### src/rtl/mem_arb_pkg.sv
`default_nettype none
// ============================================================================
// Module   : mem_arb_pkg
// Purpose  : Shared types and widths for the single-port RAM arbiter
//            (FSM states, requester identity, counter widths).
// Revision : 1.0 - initial release
// ============================================================================
package mem_arb_pkg;

  typedef enum logic [1:0] {
    IDLE  = 2'd0,
    ISSUE = 2'd1,
    WAIT  = 2'd2
  } arb_state_t;

  typedef enum logic {
    IF = 1'b0,
    DM = 1'b1
  } arb_owner_t;

  // Holds RD_LAT-1 for RD_LAT up to 7
  localparam int LAT_W    = 3;
  // Holds STARVE_MAX up to 15
  localparam int STARVE_W = 4;

endpackage
`default_nettype wire

### src/rtl/mem_arb_starve_ctr.sv
`default_nettype none
// ============================================================================
// Module   : mem_arb_starve_ctr
// Purpose  : Counts consecutive memory-stage wins taken while a fetch is
//            waiting; at_max tells the arbiter to hand the next slot to fetch.
// Revision : 1.0 - initial release
// ============================================================================
module mem_arb_starve_ctr #(
  parameter int STARVE_MAX = 4
) (
  input  logic clk,
  input  logic rst,
  input  logic inc,
  input  logic clr,
  output logic at_max
);
  import mem_arb_pkg::*;

  logic [STARVE_W-1:0] cnt;

  assign at_max = (cnt == STARVE_W'(STARVE_MAX));

  // Clear has priority; the count never runs past STARVE_MAX
  always_ff @(posedge clk) begin
    if (rst) begin
      cnt <= '0;
    end else if (clr) begin
      cnt <= '0;
    end else if (inc && !at_max) begin
      cnt <= cnt + 1'b1;
    end
  end

endmodule
`default_nettype wire

### src/rtl/mem_port_arbiter.sv
`default_nettype none
// ============================================================================
// Module   : mem_port_arbiter
// Purpose  : Shares one single-port RAM between the fetch stage and the
//            memory stage. Memory-stage accesses win ties, bounded by a
//            starvation counter; stall_pc holds the PC while a fetch waits.
//            Optional performance counters: define MEM_PORT_ARB_PERF_EN.
// Revision : 1.0 - initial release
// ============================================================================
module mem_port_arbiter #(
  parameter int ADDR_W     = 8,
  parameter int RD_LAT     = 1,   // 1..7
  parameter int STARVE_MAX = 4    // 1..15
) (
  input  logic              clk,
  input  logic              rst,
  input  logic              if_req,
  input  logic [ADDR_W-1:0] if_addr,
  output logic              if_gnt,
  output logic              if_rvalid,
  output logic [31:0]       if_rdata,
  input  logic              dm_req,
  input  logic              dm_we,
  input  logic [ADDR_W-1:0] dm_addr,
  input  logic [31:0]       dm_wdata,
  output logic              dm_gnt,
  output logic              dm_rvalid,
  output logic [31:0]       dm_rdata,
  output logic              mem_en,
  output logic              mem_we,
  output logic [ADDR_W-1:0] mem_addr,
  output logic [31:0]       mem_wdata,
  input  logic [31:0]       mem_rdata,
`ifdef MEM_PORT_ARB_PERF_EN
  input  logic              perf_clr,
  output logic [15:0]       perf_if_stall,
  output logic [15:0]       perf_dm_txn,
`endif
  output logic              stall_pc
);
  import mem_arb_pkg::*;

  arb_state_t       state;
  arb_state_t       state_nxt;
  arb_owner_t       owner;
  logic [LAT_W-1:0] lat_cnt;
  logic             we_q;
  logic             if_win;
  logic             dm_win;
  logic             starve_inc;
  logic             starve_clr;
  logic             at_max;
  logic             issue;
  logic             rdone;

  mem_arb_starve_ctr #(
    .STARVE_MAX (STARVE_MAX)
  ) u_starve (
    .clk    (clk),
    .rst    (rst),
    .inc    (starve_inc),
    .clr    (starve_clr),
    .at_max (at_max)
  );

  // Arbitration: only evaluated in IDLE; fetch wins when alone or starved
  always_comb begin
    if_win     = 1'b0;
    dm_win     = 1'b0;
    starve_inc = 1'b0;
    starve_clr = 1'b0;
    if (state == IDLE) begin
      if (if_req && (!dm_req || at_max)) begin
        if_win = 1'b1;
      end else if (dm_req) begin
        dm_win = 1'b1;
      end
      starve_inc = if_req && dm_req && !at_max;
      starve_clr = if_win || !if_req;
    end
  end

  // Next-state: stores return straight to IDLE, loads wait out the RAM latency
  always_comb begin
    state_nxt = state;
    case (state)
      IDLE:    if (if_win || dm_win) state_nxt = ISSUE;
      ISSUE:   state_nxt = we_q ? IDLE : WAIT;
      WAIT:    if (lat_cnt == '0) state_nxt = IDLE;
      default: state_nxt = IDLE;
    endcase
  end

  // State, capture of the winning request, and read-latency countdown
  always_ff @(posedge clk) begin
    if (rst) begin
      state     <= IDLE;
      owner     <= IF;
      lat_cnt   <= '0;
      we_q      <= 1'b0;
      mem_addr  <= '0;
      mem_wdata <= '0;
    end else begin
      state <= state_nxt;
      if (if_win) begin
        owner    <= IF;
        we_q     <= 1'b0;
        mem_addr <= if_addr;
      end else if (dm_win) begin
        owner     <= DM;
        we_q      <= dm_we;
        mem_addr  <= dm_addr;
        mem_wdata <= dm_wdata;
      end
      if (state == ISSUE) begin
        lat_cnt <= LAT_W'(RD_LAT - 1);
      end else if (state == WAIT && lat_cnt != '0) begin
        lat_cnt <= lat_cnt - 1'b1;
      end
    end
  end

  assign issue     = (state == ISSUE);
  assign rdone     = (state == WAIT) && (lat_cnt == '0);
  assign mem_en    = issue;
  assign mem_we    = issue && we_q;
  assign if_gnt    = issue && (owner == IF);
  assign dm_gnt    = issue && (owner == DM);
  assign if_rvalid = rdone && (owner == IF);
  assign dm_rvalid = rdone && (owner == DM);
  // Read data is only driven while its valid strobe is up
  assign if_rdata  = if_rvalid ? mem_rdata : 32'd0;
  assign dm_rdata  = dm_rvalid ? mem_rdata : 32'd0;
  assign stall_pc  = if_req && !if_rvalid;

`ifdef MEM_PORT_ARB_PERF_EN
  // Saturating event counters for fetch stall cycles and data grants
  always_ff @(posedge clk) begin
    if (rst || perf_clr) begin
      perf_if_stall <= 16'd0;
      perf_dm_txn   <= 16'd0;
    end else begin
      if (stall_pc && perf_if_stall != 16'hFFFF) perf_if_stall <= perf_if_stall + 16'd1;
      if (dm_gnt && perf_dm_txn != 16'hFFFF) perf_dm_txn <= perf_dm_txn + 16'd1;
    end
  end
`endif

endmodule
`default_nettype wire

### config.mk
export PLATFORM = asap7
export DESIGN_NAME = mem_port_arbiter
export DESIGN_NICKNAME = d
export VERILOG_FILES = /design/src/rtl/mem_arb_pkg.sv /design/src/rtl/mem_arb_starve_ctr.sv /design/src/rtl/mem_port_arbiter.sv
export SDC_FILE = /design/constraint.sdc
export NUM_CORES = 1
export LEC_CHECK = 0
export ABC_AREA = 1
export BUFFER_PORTS_ARGS = -buffer_cell BUFx3_ASAP7_75t_R
export CORE_MARGIN = 0.75
export CORE_UTILIZATION = 48
export CORNER = BC
export DETAILED_ROUTE_END_ITERATION = 8
export GPL_TIMING_DRIVEN = 0
export PLACE_DENSITY = 0.88
export RECOVER_POWER = 100
export SLEW_MARGIN = 20
export SYNTH_ARGS = -nofsm -noshare
export SYNTH_HDL_FRONTEND = slang
export SYNTH_SLANG_ARGS = --single-unit
### constraint.sdc
# times in ps, capacitances in fF
create_clock -name clk -period 200 [get_ports clk]
set_input_delay 10 -clock clk [delete_from_list [all_inputs] [get_ports clk]]
set_output_delay 10 -clock clk [all_outputs]
set_load 1 [all_outputs]
# ---- After elaboration in Yosys (flattened, before gate mapping)
# Cells that the tools add are included.
dict set report word_totals {
  register_bits 51
  in_bits 85
  output_inout_bits 111
  elab_cells 60
}
dict set report op_classes {
  n_addsub 2
  eq_ne 5
  n_mux 16
  n_bitwise 2
  reduce_logical 28
}
# op count
set ops {}
lappend ops {{$mux W32} 2}
lappend ops {{$mux W8} 2}
lappend ops {{$logic_and A1 B1 Y1} 12}
lappend ops {{$mux W1} 8}
lappend ops {{$mux W2} 3}
lappend ops {{$pmux W2 S3} 1}
lappend ops {{$reduce_or A2 Y1} 3}
lappend ops {{$add A4 B1 Y4 const B} 1}
lappend ops {{$eq A4 B3 Y1 const B} 1}
lappend ops {{$logic_not A1 Y1} 4}
lappend ops {{$reduce_and A2 Y1} 2}
lappend ops {{$logic_not A3 Y1} 1}
lappend ops {{$logic_or A1 B1 Y1} 3}
lappend ops {{$reduce_bool A3 Y1} 1}
lappend ops {{$sub A3 B1 Y3 const B} 1}
lappend ops {{$eq A2 B1 Y1 const B} 1}
lappend ops {{$eq A2 B2 Y1 const B} 1}
lappend ops {{$logic_not A2 Y1} 1}
lappend ops {{$ne A2 B1 Y1 const B} 1}
lappend ops {{$ne A2 B2 Y1 const B} 1}
lappend ops {{$not A1 Y1} 2}
lappend ops {{$reduce_bool A2 Y1} 1}

# ---- Logic depth before layout (Yosys ltp)
# Gate-level depths: netlist (run 1).
dict set report depth {
  word_depth 9
  ltp_mapped 9
  ltp_nobuf 7
}

# ---- Modules after synthesis
# A second synthesis (run 1) with hierarchy kept.
dict set report unflattened {
  cells_unflattened 383
  hier_area_um2 44.119
}
# module n_inst cells_each area_each_um2 seq_area_each_um2
set by_module_without_submodules {}
lappend by_module_without_submodules {mem_port_arbiter 1 358 40.941 13.705}
lappend by_module_without_submodules {mem_arb_starve_ctr 1 25 3.178 1.166}

# ---- Least setup slack after synthesis (run 1)
# No wires, ideal clock.
dict set report synth_timing {
  path_type {register to register}
  from {register u_starve.cnt[0]}
  to {register mem_wdata[26]}
  setup_time_ps 15.1
  arrival_ps 160.9
  t_required_ps 184.9
  slack_ps 24.0
  path_stages_with_launch 9
  period_less_slack_ps 176.0
  path_cell_list {DFFHQNx1 > NAND2x1 > OAI21x1 > NAND2x2 > NAND2x2 > BUFx12f > BUFx12f > AO21x2 > NOR2x2}
}
dict set report synth_via {
  elab_chain_len 8
}
# element line
set synth_lines {}
lappend synth_lines {{start: declaration} mem_arb_starve_ctr.sv:19} ;# logic [STARVE_W-1:0] cnt;
lappend synth_lines {{start signal: assignment} mem_arb_starve_ctr.sv:30} ;# cnt <= cnt + 1'b1;
lappend synth_lines {{$eq A4 B3 Y1 (*)} mem_arb_starve_ctr.sv:21} ;# assign at_max = (cnt == STARVE_W'(STARVE_MAX));
lappend synth_lines {{$logic_or A1 B1 Y1 (*)} mem_port_arbiter.sv:73} ;# if (if_req && (!dm_req || at_max)) begin
lappend synth_lines {{$logic_and A1 B1 Y1 (*)} mem_port_arbiter.sv:73}
lappend synth_lines {{$mux W1} mem_port_arbiter.sv:73}
lappend synth_lines {{$mux W1 (2 in a row)} mem_port_arbiter.sv:72} ;# if (state == IDLE) begin
lappend synth_lines {{$not A1 Y1 (no source line)} --}
lappend synth_lines {{$reduce_and A2 Y1 (no source line) (*)} --}
lappend synth_lines {{end signal: assignment} mem_port_arbiter.sv:113} ;# mem_wdata <= dm_wdata;
lappend synth_lines {{end: declaration} mem_port_arbiter.sv:32} ;# output logic [31:0] mem_wdata,
# Mark *: on every way between the ends. The rest lies on a longest branch, timed or not. The select of a mux whose other input is x is not followed.
# A chain may end at the register's enable or synchronous reset.

# ---- Final worst setup path (run 1)
dict set report layout_timing {
  from {register state[1]}
  to {output port dm_rdata[6]}
}
dict set report layout_via {
  elab_chain_len 4
}
# element line
set layout_lines {}
lappend layout_lines {{start: declaration} mem_port_arbiter.sv:43} ;# arb_state_t state;
lappend layout_lines {{start signal: assignment} mem_port_arbiter.sv:104} ;# state <= state_nxt;
lappend layout_lines {{$eq A2 B2 Y1} mem_port_arbiter.sv:124} ;# assign rdone = (state == WAIT) && (lat_cnt == '0);
lappend layout_lines {{$logic_and A1 B1 Y1} mem_port_arbiter.sv:124}
lappend layout_lines {{$logic_and A1 B1 Y1} mem_port_arbiter.sv:130} ;# assign dm_rvalid = rdone && (owner == DM);
lappend layout_lines {{$mux W32} mem_port_arbiter.sv:133} ;# assign dm_rdata = dm_rvalid ? mem_rdata : 32'd0;
lappend layout_lines {{end: declaration} mem_port_arbiter.sv:28} ;# output logic [31:0] dm_rdata,
# No other way between the ends.

==> results of run 1 <==
==> state kept, by name, summed over array words and instances, names as in the netlist <==
signal,count
mem_wdata,32
state,2
mem_addr,8
lat_cnt,3
owner,1
u_starve.cnt,4
we_q,1
==> power by group through the flow <==
stage	Combinational (mW)	Clock [mW]	Sequential, mW
floorplan	0.241	0	0.462
global placement	0.373	0	0.463
detailed placement	0.378	0	0.464
CTS	0.443	0.201	0.450
global route	0.458	0.213	0.453
finish	0.441	0.202	0.451
==> worst min-delay path by stage <==
stage	depth (start not counted)	from	to	slack, ps
2_1_floorplan	2	dm_addr[4]	mem_addr[4]$_SDFFE_PP0P_	14
3_3_place_gp	3	dm_wdata[19]	mem_wdata[19]$_SDFFE_PP0P_	26
3_5_place_dp	3	dm_wdata[17]	mem_wdata[17]$_SDFFE_PP0P_	26
4_1_cts	5	if_addr[7]	mem_addr[7]$_SDFFE_PP0P_	0.4
5_1_grt	5	dm_wdata[14]	mem_wdata[14]$_SDFFE_PP0P_	0.5
6_report	5	if_addr[4]	mem_addr[4]$_SDFFE_PP0P_	1
==> cell usage after synthesis, drive strengths merged <==
library cell and n:
AO21 37, XNOR2 1, OAI21 11, XOR2 4
OA211 2, AND2 4, AOI21 9, NOR3 6
OR2 2, NOR2 146, NAND3 2, BUF 22
INV 87, DFFHQN 51, NAND2 17, AND3 7
==> tightest hold or removal path: cells and delay by family <==
family          cells  cell delay (ps)
simple gates        1               14
buf+inv             3               27
compound gates      1                6
==> stage by stage <==
stage               hold slack, ps  worst slack (ps)  TNS, ps  instance area, um2
floorplan                    14.28             24.04        0               48.26
CTS                         0.4114            -17.84    -1032               77.74
global route                0.5477            -26.14    -1683               78.80
global placement             26.05             15.51        0               67.33
detailed placement           26.42             13.97        0               67.33
finish                       1.171            -19.70    -1179               78.80
==> metal layers <==
metal  GRT usage  part of all wire  up-vias
M7             0                 0        -
M6             0                 0        0
M5       0.04992             0.072        0
M4       0.02572             0.064      131
M3        0.2722              0.52      285
M2        0.2236              0.34     2313
M1             -                 -     1833
==> what timing repair did <==
action,CTS,global route
pin swaps,2,3
endpoints found under the hold margin,41,1
hold buffers,102,1
setup endpoints to repair,67,76
resized for setup,35,23
setup buffers,6,9
gates cloned,5,1
==> layout make-up <==
class                      count  area [um2]
multi-input combinational    248       28.12
timing repair buffer         318       26.04
fill                         427       18.30
sequential                    51       14.90
inverter                      87       3.907
buffer                        21       3.018
tap                           72       2.100
clock buffer                   7      0.7144
==> cell families after synthesis <==
group	Yosys count	share of synthesized area
AO/OA/AOI/OAI	59	0.1263
XOR/XNOR	5	0.01662
buffers and inverters	109	0.1489
flip-flops	51	0.3082
AND/OR/NAND/NOR	184	0.4000
==> metrics.md, run 1 <==
| Metric | Value |
|---|---|
| Per-cell via count in the routed design | `5.674` |
| Worst slew margin relative to its limit | `0.7345` |
| Core region area | `97.10 um2` |
| Synth-to-layout area growth | `63.29%` |
| Largest area contributor in the netlist | `DFFHQNx1` |
| IO Count | `196` |
| Critical Path Start | `state[1]$_SDFFE_PP0P_` |
| First-pass iteration count of the detailed router | `2` |
| Antenna-violating nets left | `0` |
| Net switching power | `352.8 uW` |
| Clock-pin transition on the worst setup and hold timing paths | `32 ps` |
| Leakage power total | `52.27 nW` |
| Synth top area share | `0.3082` |
| Number of diodes | `0` |
| Commonest non-fill, non-tap cell in the layout | `BUFx3` |
| Power share of the sequential group | `0.412` |
| Nets@finish | `817` |
| Placed Instances | `674` |
| Reg-to-reg critical path startpoint | `state[1]$_SDFFE_PP0P_` |
| Number of unique standard cell types used by synthesis | `26` |
| Worst reg-to-reg path cell count | `8` |
| Critical path endpoint category | `output port` |
| Highest ir drop seen on vdd | `5.202 mV` |
| Critical R2R Capture | `mem_addr[5]$_SDFFE_PP0P_` |
| Sum of overflow across all layers after global routing | `0` |
| Number of warning messages in the yosys log | `1` |
| Combinational share of power | `0.403` |
| Number of hold violations in the final report | `0` |
| Total number of cells along the worst setup path | `7` |
| Fraction of layout cells with a size suffix above 1 | `0.6230` |
| Data required time of the critical path | `190 ps` |
| Max-cap violation count | `0` |
| Crit-path max FO | `8` |
| Path type of the worst setup path | `register to output port` |
| Largest buffer count on any clock path | `2` |
| Clock tree from TritonCTS | `done` |
| Final core utilization | `0.8116` |
| Clk sinks | `51` |
| Overall power | `1.094 mW` |
| Starting Density | `0.4970` |
| RSZ-0062 raised after global routing | `true` |
| Setup crit end | `dm_rdata[6]` |
| Combined area of all synthesized cells | `48.26 um2` |
| Placed wire-length estimate | `916.6 um` |
| First-pass GRT wire length | `2094 um` |
| Most frequent cells in the layout | `BUFx3 (163), BUFx2 (161), NOR2x1 (85), INVx1 (83), NOR2x2 (61)` |
| P_int | `741.6 uW` |
| Die area | `132.9 um2` |
| H-tree lvl count | `2` |
| Die span in y | `11.53 um` |
| Clk network pwr share | `0.185` |
| Final count of pins violating max slew | `0` |
| Setup WS post-layout | `-19.70 ps` |
| Worst min path class | `input port to register` |
| M4 routed wirelength | `86 um` |
| Root Buffer Master | `BUFx2` |
| Final cell count without fillers | `804` |
| Critical Path Start Type | `register` |
| Max Clock Freq | `4552 MHz` |
| Total clock buffers created by CTS | `5` |
| Transition time at the pin with the least slew margin | `84.96 ps` |
| Sum of routed wire segments on M2 | `454 um` |
| Number of storage elements in the synthesis netlist | `51` |
| Post-Synthesis Cells | `408` |
| Worst path arrival time | `210 ps` |
| WL/cell | `1.673 um` |
| Syn_nets | `493` |
| Worst setup slack for register-to-register paths | `-10 ps` |
| Clock insertion delay at the later pin of the skew report | `42 ps` |
| Power per cell area | `13890 nW/um2` |
| Fin crit share | `1.099` |
| Most common cell on crit path | `AND3x4` |
| Total Wirelength | `1345 um` |
| Final routed DRC violation total | `0` |
| Number of global-route vias before repair | `4663` |
| Biggest area contributors in the synthesized netlist | `DFFHQNx1 (31%), NOR2x1 (21%), NOR2x2 (8.5%)` |
| Crit-path cells | `INVx4 > AND3x4 > AND3x4 > NAND2x2 > BUFx4f > NOR2x1 > BUFx3` |
| CP peak stage delay | `51 ps` |
| Routability congestion estimate from global placement | `0.5434` |
| Kind of cell with the highest combined delay on the critical path | `simple AND/OR/NAND/NOR gates` |
| Violated checks | `negative setup slack` |
| Crit path time final | `219.7 ps` |
| Initial DRC Count | `34` |
| Mean post-synth cell area | `0.1183 um2` |
| Input/output buffers | `194` |
| Routed length on M3 | `706 um` |
| Number of buffer and inverter instances along the worst setup path | `3` |
| Net switching fraction of the power | `0.3223` |
| Setup violations, final | `75` |
| Total global-route track usage | `0.1186` |
| Proportion of synthesized chip area in sequential cells | `0.3082` |
| Final setup skew | `3.526 ps` |
| Overall via count from detail_route | `4562` |
| Cell with the biggest individual delay on the critical path | `DFFHQNx1` |
| Row Count | `36` |
| Horizontal die dimension | `11.53 um` |
| Outcome | `complete, but fails checks` |
| Pin count of the biggest net entering global routing | `15` |
Power figures use the tool's default switching activity.
==> inputs of run 2 (changes only) <==
--- a/config.mk
+++ b/config.mk
@@ -7,8 +7,10 @@
 export LEC_CHECK = 0
 export ABC_AREA = 1
 export BUFFER_PORTS_ARGS = -buffer_cell BUFx3_ASAP7_75t_R
+export CELL_PAD_IN_SITES_DETAIL_PLACEMENT = 1
+export CELL_PAD_IN_SITES_GLOBAL_PLACEMENT = 1
 export CORE_MARGIN = 0.75
-export CORE_UTILIZATION = 48
+export CORE_UTILIZATION = 35
 export CORNER = BC
 export DETAILED_ROUTE_END_ITERATION = 8
 export GPL_TIMING_DRIVEN = 0
==> metrics.md, run 2 (synthesized netlist as in run 1, its figures left out) <==
| Metric | Value |
|---|---|
| Antenna-violating nets left | `0` |
| Total Wirelength | `1538 um` |
| Commonest non-fill, non-tap cell in the layout | `BUFx3` |
| Total clock buffers created by CTS | `5` |
| Most flops, register | `mem_wdata` |
| Die span in y | `13.24 um` |
| Flip-flop count of the largest register after layout | `32` |
| FILL cells | `1115` |
| Path type of the worst setup path | `register to output port` |
| Most frequent cells in the layout | `BUFx3 (163), BUFx2 (158), INVx1 (83), NOR2x2 (79), NOR2x1 (67)` |
| Final cell count without fillers | `818` |
| M3 track demand over resource in global routing | `0.2513` |
| Total number of cells along the worst setup path | `7` |
| Power per cell area | `14810 nW/um2` |
| Input/output buffers | `194` |
| Clock insertion delay at the later pin of the skew report | `44 ps` |
| Number of buffer and inverter instances along the worst setup path | `3` |
| Footprint of the flip-flops and latches | `14.90 um2` |
| Worst reg-to-reg path cell count | `9` |
| Clock-pin transition on the worst setup and hold timing paths | `21 ps` |
| Setup crit end | `dm_rdata[12]` |
| Clk sinks | `51` |
| Fraction of layout cells with a size suffix above 1 | `0.6462` |
| Highest-utilization routing layer at the global route stage | `M3` |
| Final design area excluding fillers | `80.37 um2` |
| Pin count of the biggest net entering global routing | `16` |
| Synth-to-layout area growth | `66.53%` |
| Transition time at the pin with the least slew margin | `89.73 ps` |
| Critical path endpoint category | `output port` |
| Initial DRC Count | `39` |
| Placed wire-length estimate | `1043 um` |
| Number of hold violations in the final report | `0` |
| Critical Path Start Type | `register` |
| Global Route M2 Usage | `0.1815` |
| Core region area | `136.0 um2` |
| Total global-route track usage | `0.1054` |
| Worst setup slack for register-to-register paths | `-11 ps` |
| Critical R2R Capture | `mem_wdata[26]$_SDFFE_PP0P_` |
| Largest buffer count on any clock path | `2` |
| Worst min path class | `input port to register` |
| Setup WS post-layout | `-18.73 ps` |
| Final routed DRC violation total | `0` |
| Violated checks | `negative setup slack` |
| Final setup skew | `2.856 ps` |
| Per-cell via count in the routed design | `5.515` |
| Root Buffer Master | `BUFx4` |
| Crit-path max FO | `7` |
| Cell with the biggest individual delay on the critical path | `DFFHQNx1` |
| Most common cell on crit path | `AND3x4` |
| Leakage power total | `52.66 nW` |
| H-tree lvl count | `2` |
| Die area | `175.4 um2` |
| Nets@finish | `816` |
| Highest ir drop seen on vdd | `6.222 mV` |
| WL/cell | `1.880 um` |
| Clock tree from TritonCTS | `done` |
| Starting Density | `0.3547` |
| Crit path time final | `218.7 ps` |
| Sum of overflow across all layers after global routing | `0` |
| Final count of pins violating max slew | `0` |
| First-pass iteration count of the detailed router | `3` |
| Largest registers | `mem_wdata: 32 flops, mem_addr: 8 flops, u_starve.cnt: 4 flops` |
| Horizontal die dimension | `13.24 um` |
| Max Clock Freq | `4572 MHz` |
| Number of diodes | `0` |
| Number of global-route vias before repair | `5070` |
| Critical Path Start | `state[1]$_SDFFE_PP0P_` |
| Area occupied by multi-input gates | `29.26 um2` |
| Row Count | `43` |
| Worst path arrival time | `209 ps` |
| Setup TNS | `-927.0 ps` |
| GR Layer Usage M4 | `0.02962` |
| Area after detailed placement | `67.74 um2` |
| Routability congestion estimate from global placement | `0.5645` |
| CP peak stage delay | `49 ps` |
| Fin crit share | `1.094` |
| IO Count | `196` |
| Max-cap violation count | `0` |
| RSZ-0062 raised after global routing | `true` |
| Placed Instances | `688` |
| First-pass GRT wire length | `2382 um` |
| Outcome | `complete, but fails checks` |
| Kind of cell with the highest combined delay on the critical path | `simple AND/OR/NAND/NOR gates` |
| Overall via count from detail_route | `4511` |
| Reg-to-reg critical path startpoint | `state[0]$_SDFFE_PP0P_` |
| Crit-path cells | `INVx4 > AND3x4 > AND3x4 > NAND2x2 > BUFx6f > NOR2x2 > BUFx3` |
| Data required time of the critical path | `190 ps` |
| Setup violations, final | `69` |
| Worst slew margin relative to its limit | `0.7196` |
-- run 2: stage by stage --
| step | worst slack [ps] | power [mW] | util | hold slack [ps] |
|---|---|---|---|---|
| CTS | -22.15 | 1.199 | 0.5883 | 1.777 |
| finish | -18.73 | 1.190 | 0.5907 | 1.433 |
| detailed placement | 13.82 | 0.8450 | 0.4979 | 26.19 |
| global route | -25.98 | 1.221 | 0.5907 | 1.443 |
| floorplan | 24.04 | 0.7031 | - | 14.28 |
| global placement | 15.08 | 0.8388 | 0.4979 | 26.25 |
-- run 2: worst reg2reg max path: cells and delay by family (launching register included) --
family	cells	stage delay (ps)
AO/OA/AOI/OAI	1	23
flip-flops	1	38
AND/OR/NAND/NOR	3	45
buffers and inverters	5	98
-- run 2: worst min path at each step --
| stage | from | to | slack [ps] | cells after the start |
|---|---|---|---|---|
| after floorplan | dm_addr[4] | mem_addr[4]$_SDFFE_PP0P_ | 14 | 2 |
| after global placement | dm_wdata[18] | mem_wdata[18]$_SDFFE_PP0P_ | 26 | 3 |
| after detailed placement | dm_wdata[17] | mem_wdata[17]$_SDFFE_PP0P_ | 26 | 3 |
| after CTS | if_req | we_q$_SDFFE_PP0P_ | 2 | 5 |
| after global routing | dm_wdata[17] | mem_wdata[17]$_SDFFE_PP0P_ | 1 | 5 |
| final | if_req | we_q$_SDFFE_PP0P_ | 1 | 5 |
-- run 2: cell type report --
type | count | area share
sequential | 51 | 0.1854
buffer | 21 | 0.03320
clock buffer | 8 | 0.01560
timing repair buffer | 316 | 0.3218
inverter | 87 | 0.04862
tap | 86 | 0.03120
multi-input combinational | 249 | 0.3641
-- run 2: what timing repair did --
| item | in CTS | in global routing |
|---|---|---|
| hold endpoints to repair | 41 | 0 |
| gates resized for setup | 53 | 23 |
| cloned | 7 | 0 |
| hold buffers | 104 | 0 |
| pin swaps | 1 | 2 |
| setup buffers | 7 | 5 |
| endpoints found under the setup margin | 67 | 69 |
-- run 2: routing by layer --
layer  routed length [um]  up-vias  part of all wire
M5                    113        0             0.073
M7                      0        -                 0
M4                     91      147             0.059
M6                      0        0                 0
M2                    483     2279              0.31
M1                      -     1833                 -
M3                    849      252              0.55
-- run 2: report_power, final --
| group | leakage, nW | switching (mW) | internal [mW] |
|---|---|---|---|
| combinational | 43.2 | 0.216 | 0.225 |
| sequential | 8.34 | 0.0212 | 0.430 |
| clock | 1.11 | 0.131 | 0.167 |
==> inputs of run 3 (changes only) <==
--- a/config.mk
+++ b/config.mk
@@ -7,7 +7,7 @@
 export LEC_CHECK = 0
 export ABC_AREA = 1
 export BUFFER_PORTS_ARGS = -buffer_cell BUFx3_ASAP7_75t_R
-export CELL_PAD_IN_SITES_DETAIL_PLACEMENT = 1
+export CELL_PAD_IN_SITES_DETAIL_PLACEMENT = 0
 export CELL_PAD_IN_SITES_GLOBAL_PLACEMENT = 1
 export CORE_MARGIN = 0.75
 export CORE_UTILIZATION = 35
==> metrics.md, run 3 (synthesized netlist as in run 1, its figures left out) <==
| Metric | Value |
|---|---|
| Worst slew margin relative to its limit | `0.7295` |
| Core region area | `136.0 um2` |
| Critical path endpoint category | `output port` |
| Largest registers | `mem_wdata: 32 flops, mem_addr: 8 flops, u_starve.cnt: 4 flops` |
| Area occupied by multi-input gates | `28.77 um2` |
| Worst path arrival time | `209 ps` |
| Final routed DRC violation total | `0` |
| First-pass iteration count of the detailed router | `4` |
| Footprint of the flip-flops and latches | `14.87 um2` |
| Placed wire-length estimate | `951.2 um` |
| Initial DRC Count | `29` |
| Most flops, register | `mem_wdata` |
| Setup TNS | `-957.6 ps` |
| Clock-pin transition on the worst setup and hold timing paths | `21 ps` |
| Transition time at the pin with the least slew margin | `86.54 ps` |
| Routability congestion estimate from global placement | `0.5645` |
| Highest ir drop seen on vdd | `6.553 mV` |
| Input/output buffers | `194` |
| Synth-to-layout area growth | `64.59%` |
| Starting Density | `0.3547` |
| Overall via count from detail_route | `4407` |
| Net switching power | `357.8 uW` |
| Number of diodes | `0` |
| Total clock buffers created by CTS | `5` |
| Largest buffer count on any clock path | `2` |
| Per-cell via count in the routed design | `5.388` |
| Crit-path max FO | `6` |
| Worst reg-to-reg path cell count | `9` |
| Hold-critical path endpoint | `we_q$_SDFFE_PP0P_` |
| Flip-flop count of the largest register after layout | `32` |
| Reg-to-reg critical path startpoint | `state[0]$_SDFFE_PP0P_` |
| Hold Crit Depth | `5` |
| Max Clock Freq | `4556 MHz` |
| Clock tree from TritonCTS | `done` |
| Most frequent cells in the layout | `BUFx3 (163), BUFx2 (159), INVx1 (84), NOR2x1 (74), NOR2x2 (72)` |
| Outcome | `complete, but fails checks` |
| Final core utilization | `0.5839` |
| Sum of overflow across all layers after global routing | `0` |
| Root Buffer Master | `BUFx4` |
| CP peak stage delay | `48 ps` |
| Final count of pins violating max slew | `0` |
| Setup WS post-layout | `-19.47 ps` |
| Final setup skew | `2.668 ps` |
| Crit-path cells | `INVx4 > AND3x4 > AND3x4 > NAND2x2 > BUFx6f > BUFx12f > NOR2x2 > BUFx3` |
| Placed Instances | `688` |
| Cell with the biggest individual delay on the critical path | `DFFHQNx1` |
| Worst setup slack for register-to-register paths | `-10 ps` |
| Row Count | `43` |
| Fraction of layout cells with a size suffix above 1 | `0.6339` |
| Pin count of the biggest net entering global routing | `16` |
| Crit path time final | `219.5 ps` |
| Source of the worst hold timing path | `if_req` |
| RSZ-0062 raised after global routing | `true` |
| Antenna-violating nets left | `0` |
| Number of global-route vias before repair | `4721` |
| Critical Path Start Type | `register` |
| Nets@finish | `816` |
| Total Wirelength | `1267 um` |
| IO Count | `196` |
| P_int | `726.2 uW` |
| Dpl ws | `14.10 ps` |
| Path type of the worst setup path | `register to output port` |
| Leakage power total | `51.93 nW` |
| Combinational share of power | `0.399` |
| Clk network pwr share | `0.185` |
| Total global-route track usage | `0.08822` |
| Die span in y | `13.24 um` |
| Critical R2R Capture | `mem_wdata[26]$_SDFFE_PP0P_` |
| Commonest non-fill, non-tap cell in the layout | `BUFx3` |
| Power per cell area | `13650 nW/um2` |
| Data required time of the critical path | `190 ps` |
| Critical Path Start | `state[1]$_SDFFE_PP0P_` |
| Overall power | `1.084 mW` |
| Clk sinks | `51` |
| Final cell count without fillers | `818` |
| H-tree lvl count | `2` |
| Most common cell on crit path | `AND3x4` |
| Fin crit share | `1.097` |
| Max-cap violation count | `0` |
| Violated checks | `negative setup slack` |
| Die area | `175.4 um2` |
| Clock insertion delay at the later pin of the skew report | `44 ps` |
| Worst min path class | `input port to register` |
| Horizontal die dimension | `13.24 um` |
| Net switching fraction of the power | `0.3301` |
| Power share of the sequential group | `0.415` |
| FILL cells | `744` |
| Number of hold violations in the final report | `0` |
| First-pass GRT wire length | `2046 um` |
| Setup violations, final | `72` |
| WL/cell | `1.549 um` |
[run 3: cell count changes in the layout (fill, tap and decap cells not counted), sizes merged]
cell / delta
BUF: -1
INV: +2
NAND2: -1
[run 3: area by class of cell]
class,instances,area share
Timing Repair Buffer,317,0.3253
Buffer,21,0.03561
Sequential cell,51,0.1872
Inverter,87,0.04901
Clock inverter,2,0.001836
Clock buffer,6,0.007342
Multi-Input combinational cell,248,0.3622
Tap cell,86,0.03157
[run 3: per-layer routing]
metal	wire [um]	share of wire	track usage	vias to the layer above
M1	-	-	-	1832
M5	116	0.092	0.05075	0
M4	79	0.062	0.02577	146
M6	0	0	0	0
M7	0	0	0	-
M3	647	0.51	0.1845	245
M2	424	0.33	0.1702	2184
[run 3: power groups by stage]
stage	clock network [mW]	registers (mW)	logic (mW)
after floorplan	0	0.462	0.241
after global placement	0	0.464	0.375
after detailed placement	0	0.465	0.378
after CTS	0.205	0.450	0.449
after global routing	0.216	0.452	0.451
final	0.201	0.450	0.433
[run 3: worst max-delay path by stage]
stage / to / slack, ps
6_report: dm_rdata[8] / -19
5_1_grt: dm_rdata[8] / -28
4_1_cts: dm_rdata[8] / -23
3_5_place_dp: mem_wdata[1]$_SDFFE_PP0P_ / 14
3_3_place_gp: mem_wdata[3]$_SDFFE_PP0P_ / 15
2_1_floorplan: mem_wdata[26]$_SDFFE_PP0P_ / 24
[run 3: stage by stage]
step	cell area (um2)	hold slack, ps
6_report	79.43	1.618
5_1_grt	79.43	1.504
4_1_cts	79.58	1.619
3_5_place_dp	67.74	26.29
3_3_place_gp	67.74	26.25
2_1_floorplan	48.26	14.28
[run 3: timing repair]
action | 4_1_cts | 5_1_grt
setup buffers | 11 | 5
gates resized for setup | 50 | 20
hold buffers | 104 | 0
setup endpoints to repair | 67 | 73
gates cloned | 6 | 0
endpoints found under the hold margin | 41 | 0
pin swaps | 3 | 2
[run 3: critical path: cells and delay by family, from the launching register on]
family | cells | cell delay, ps
buf+inv | 4 | 53
simple gates | 4 | 62
flops | 1 | 48
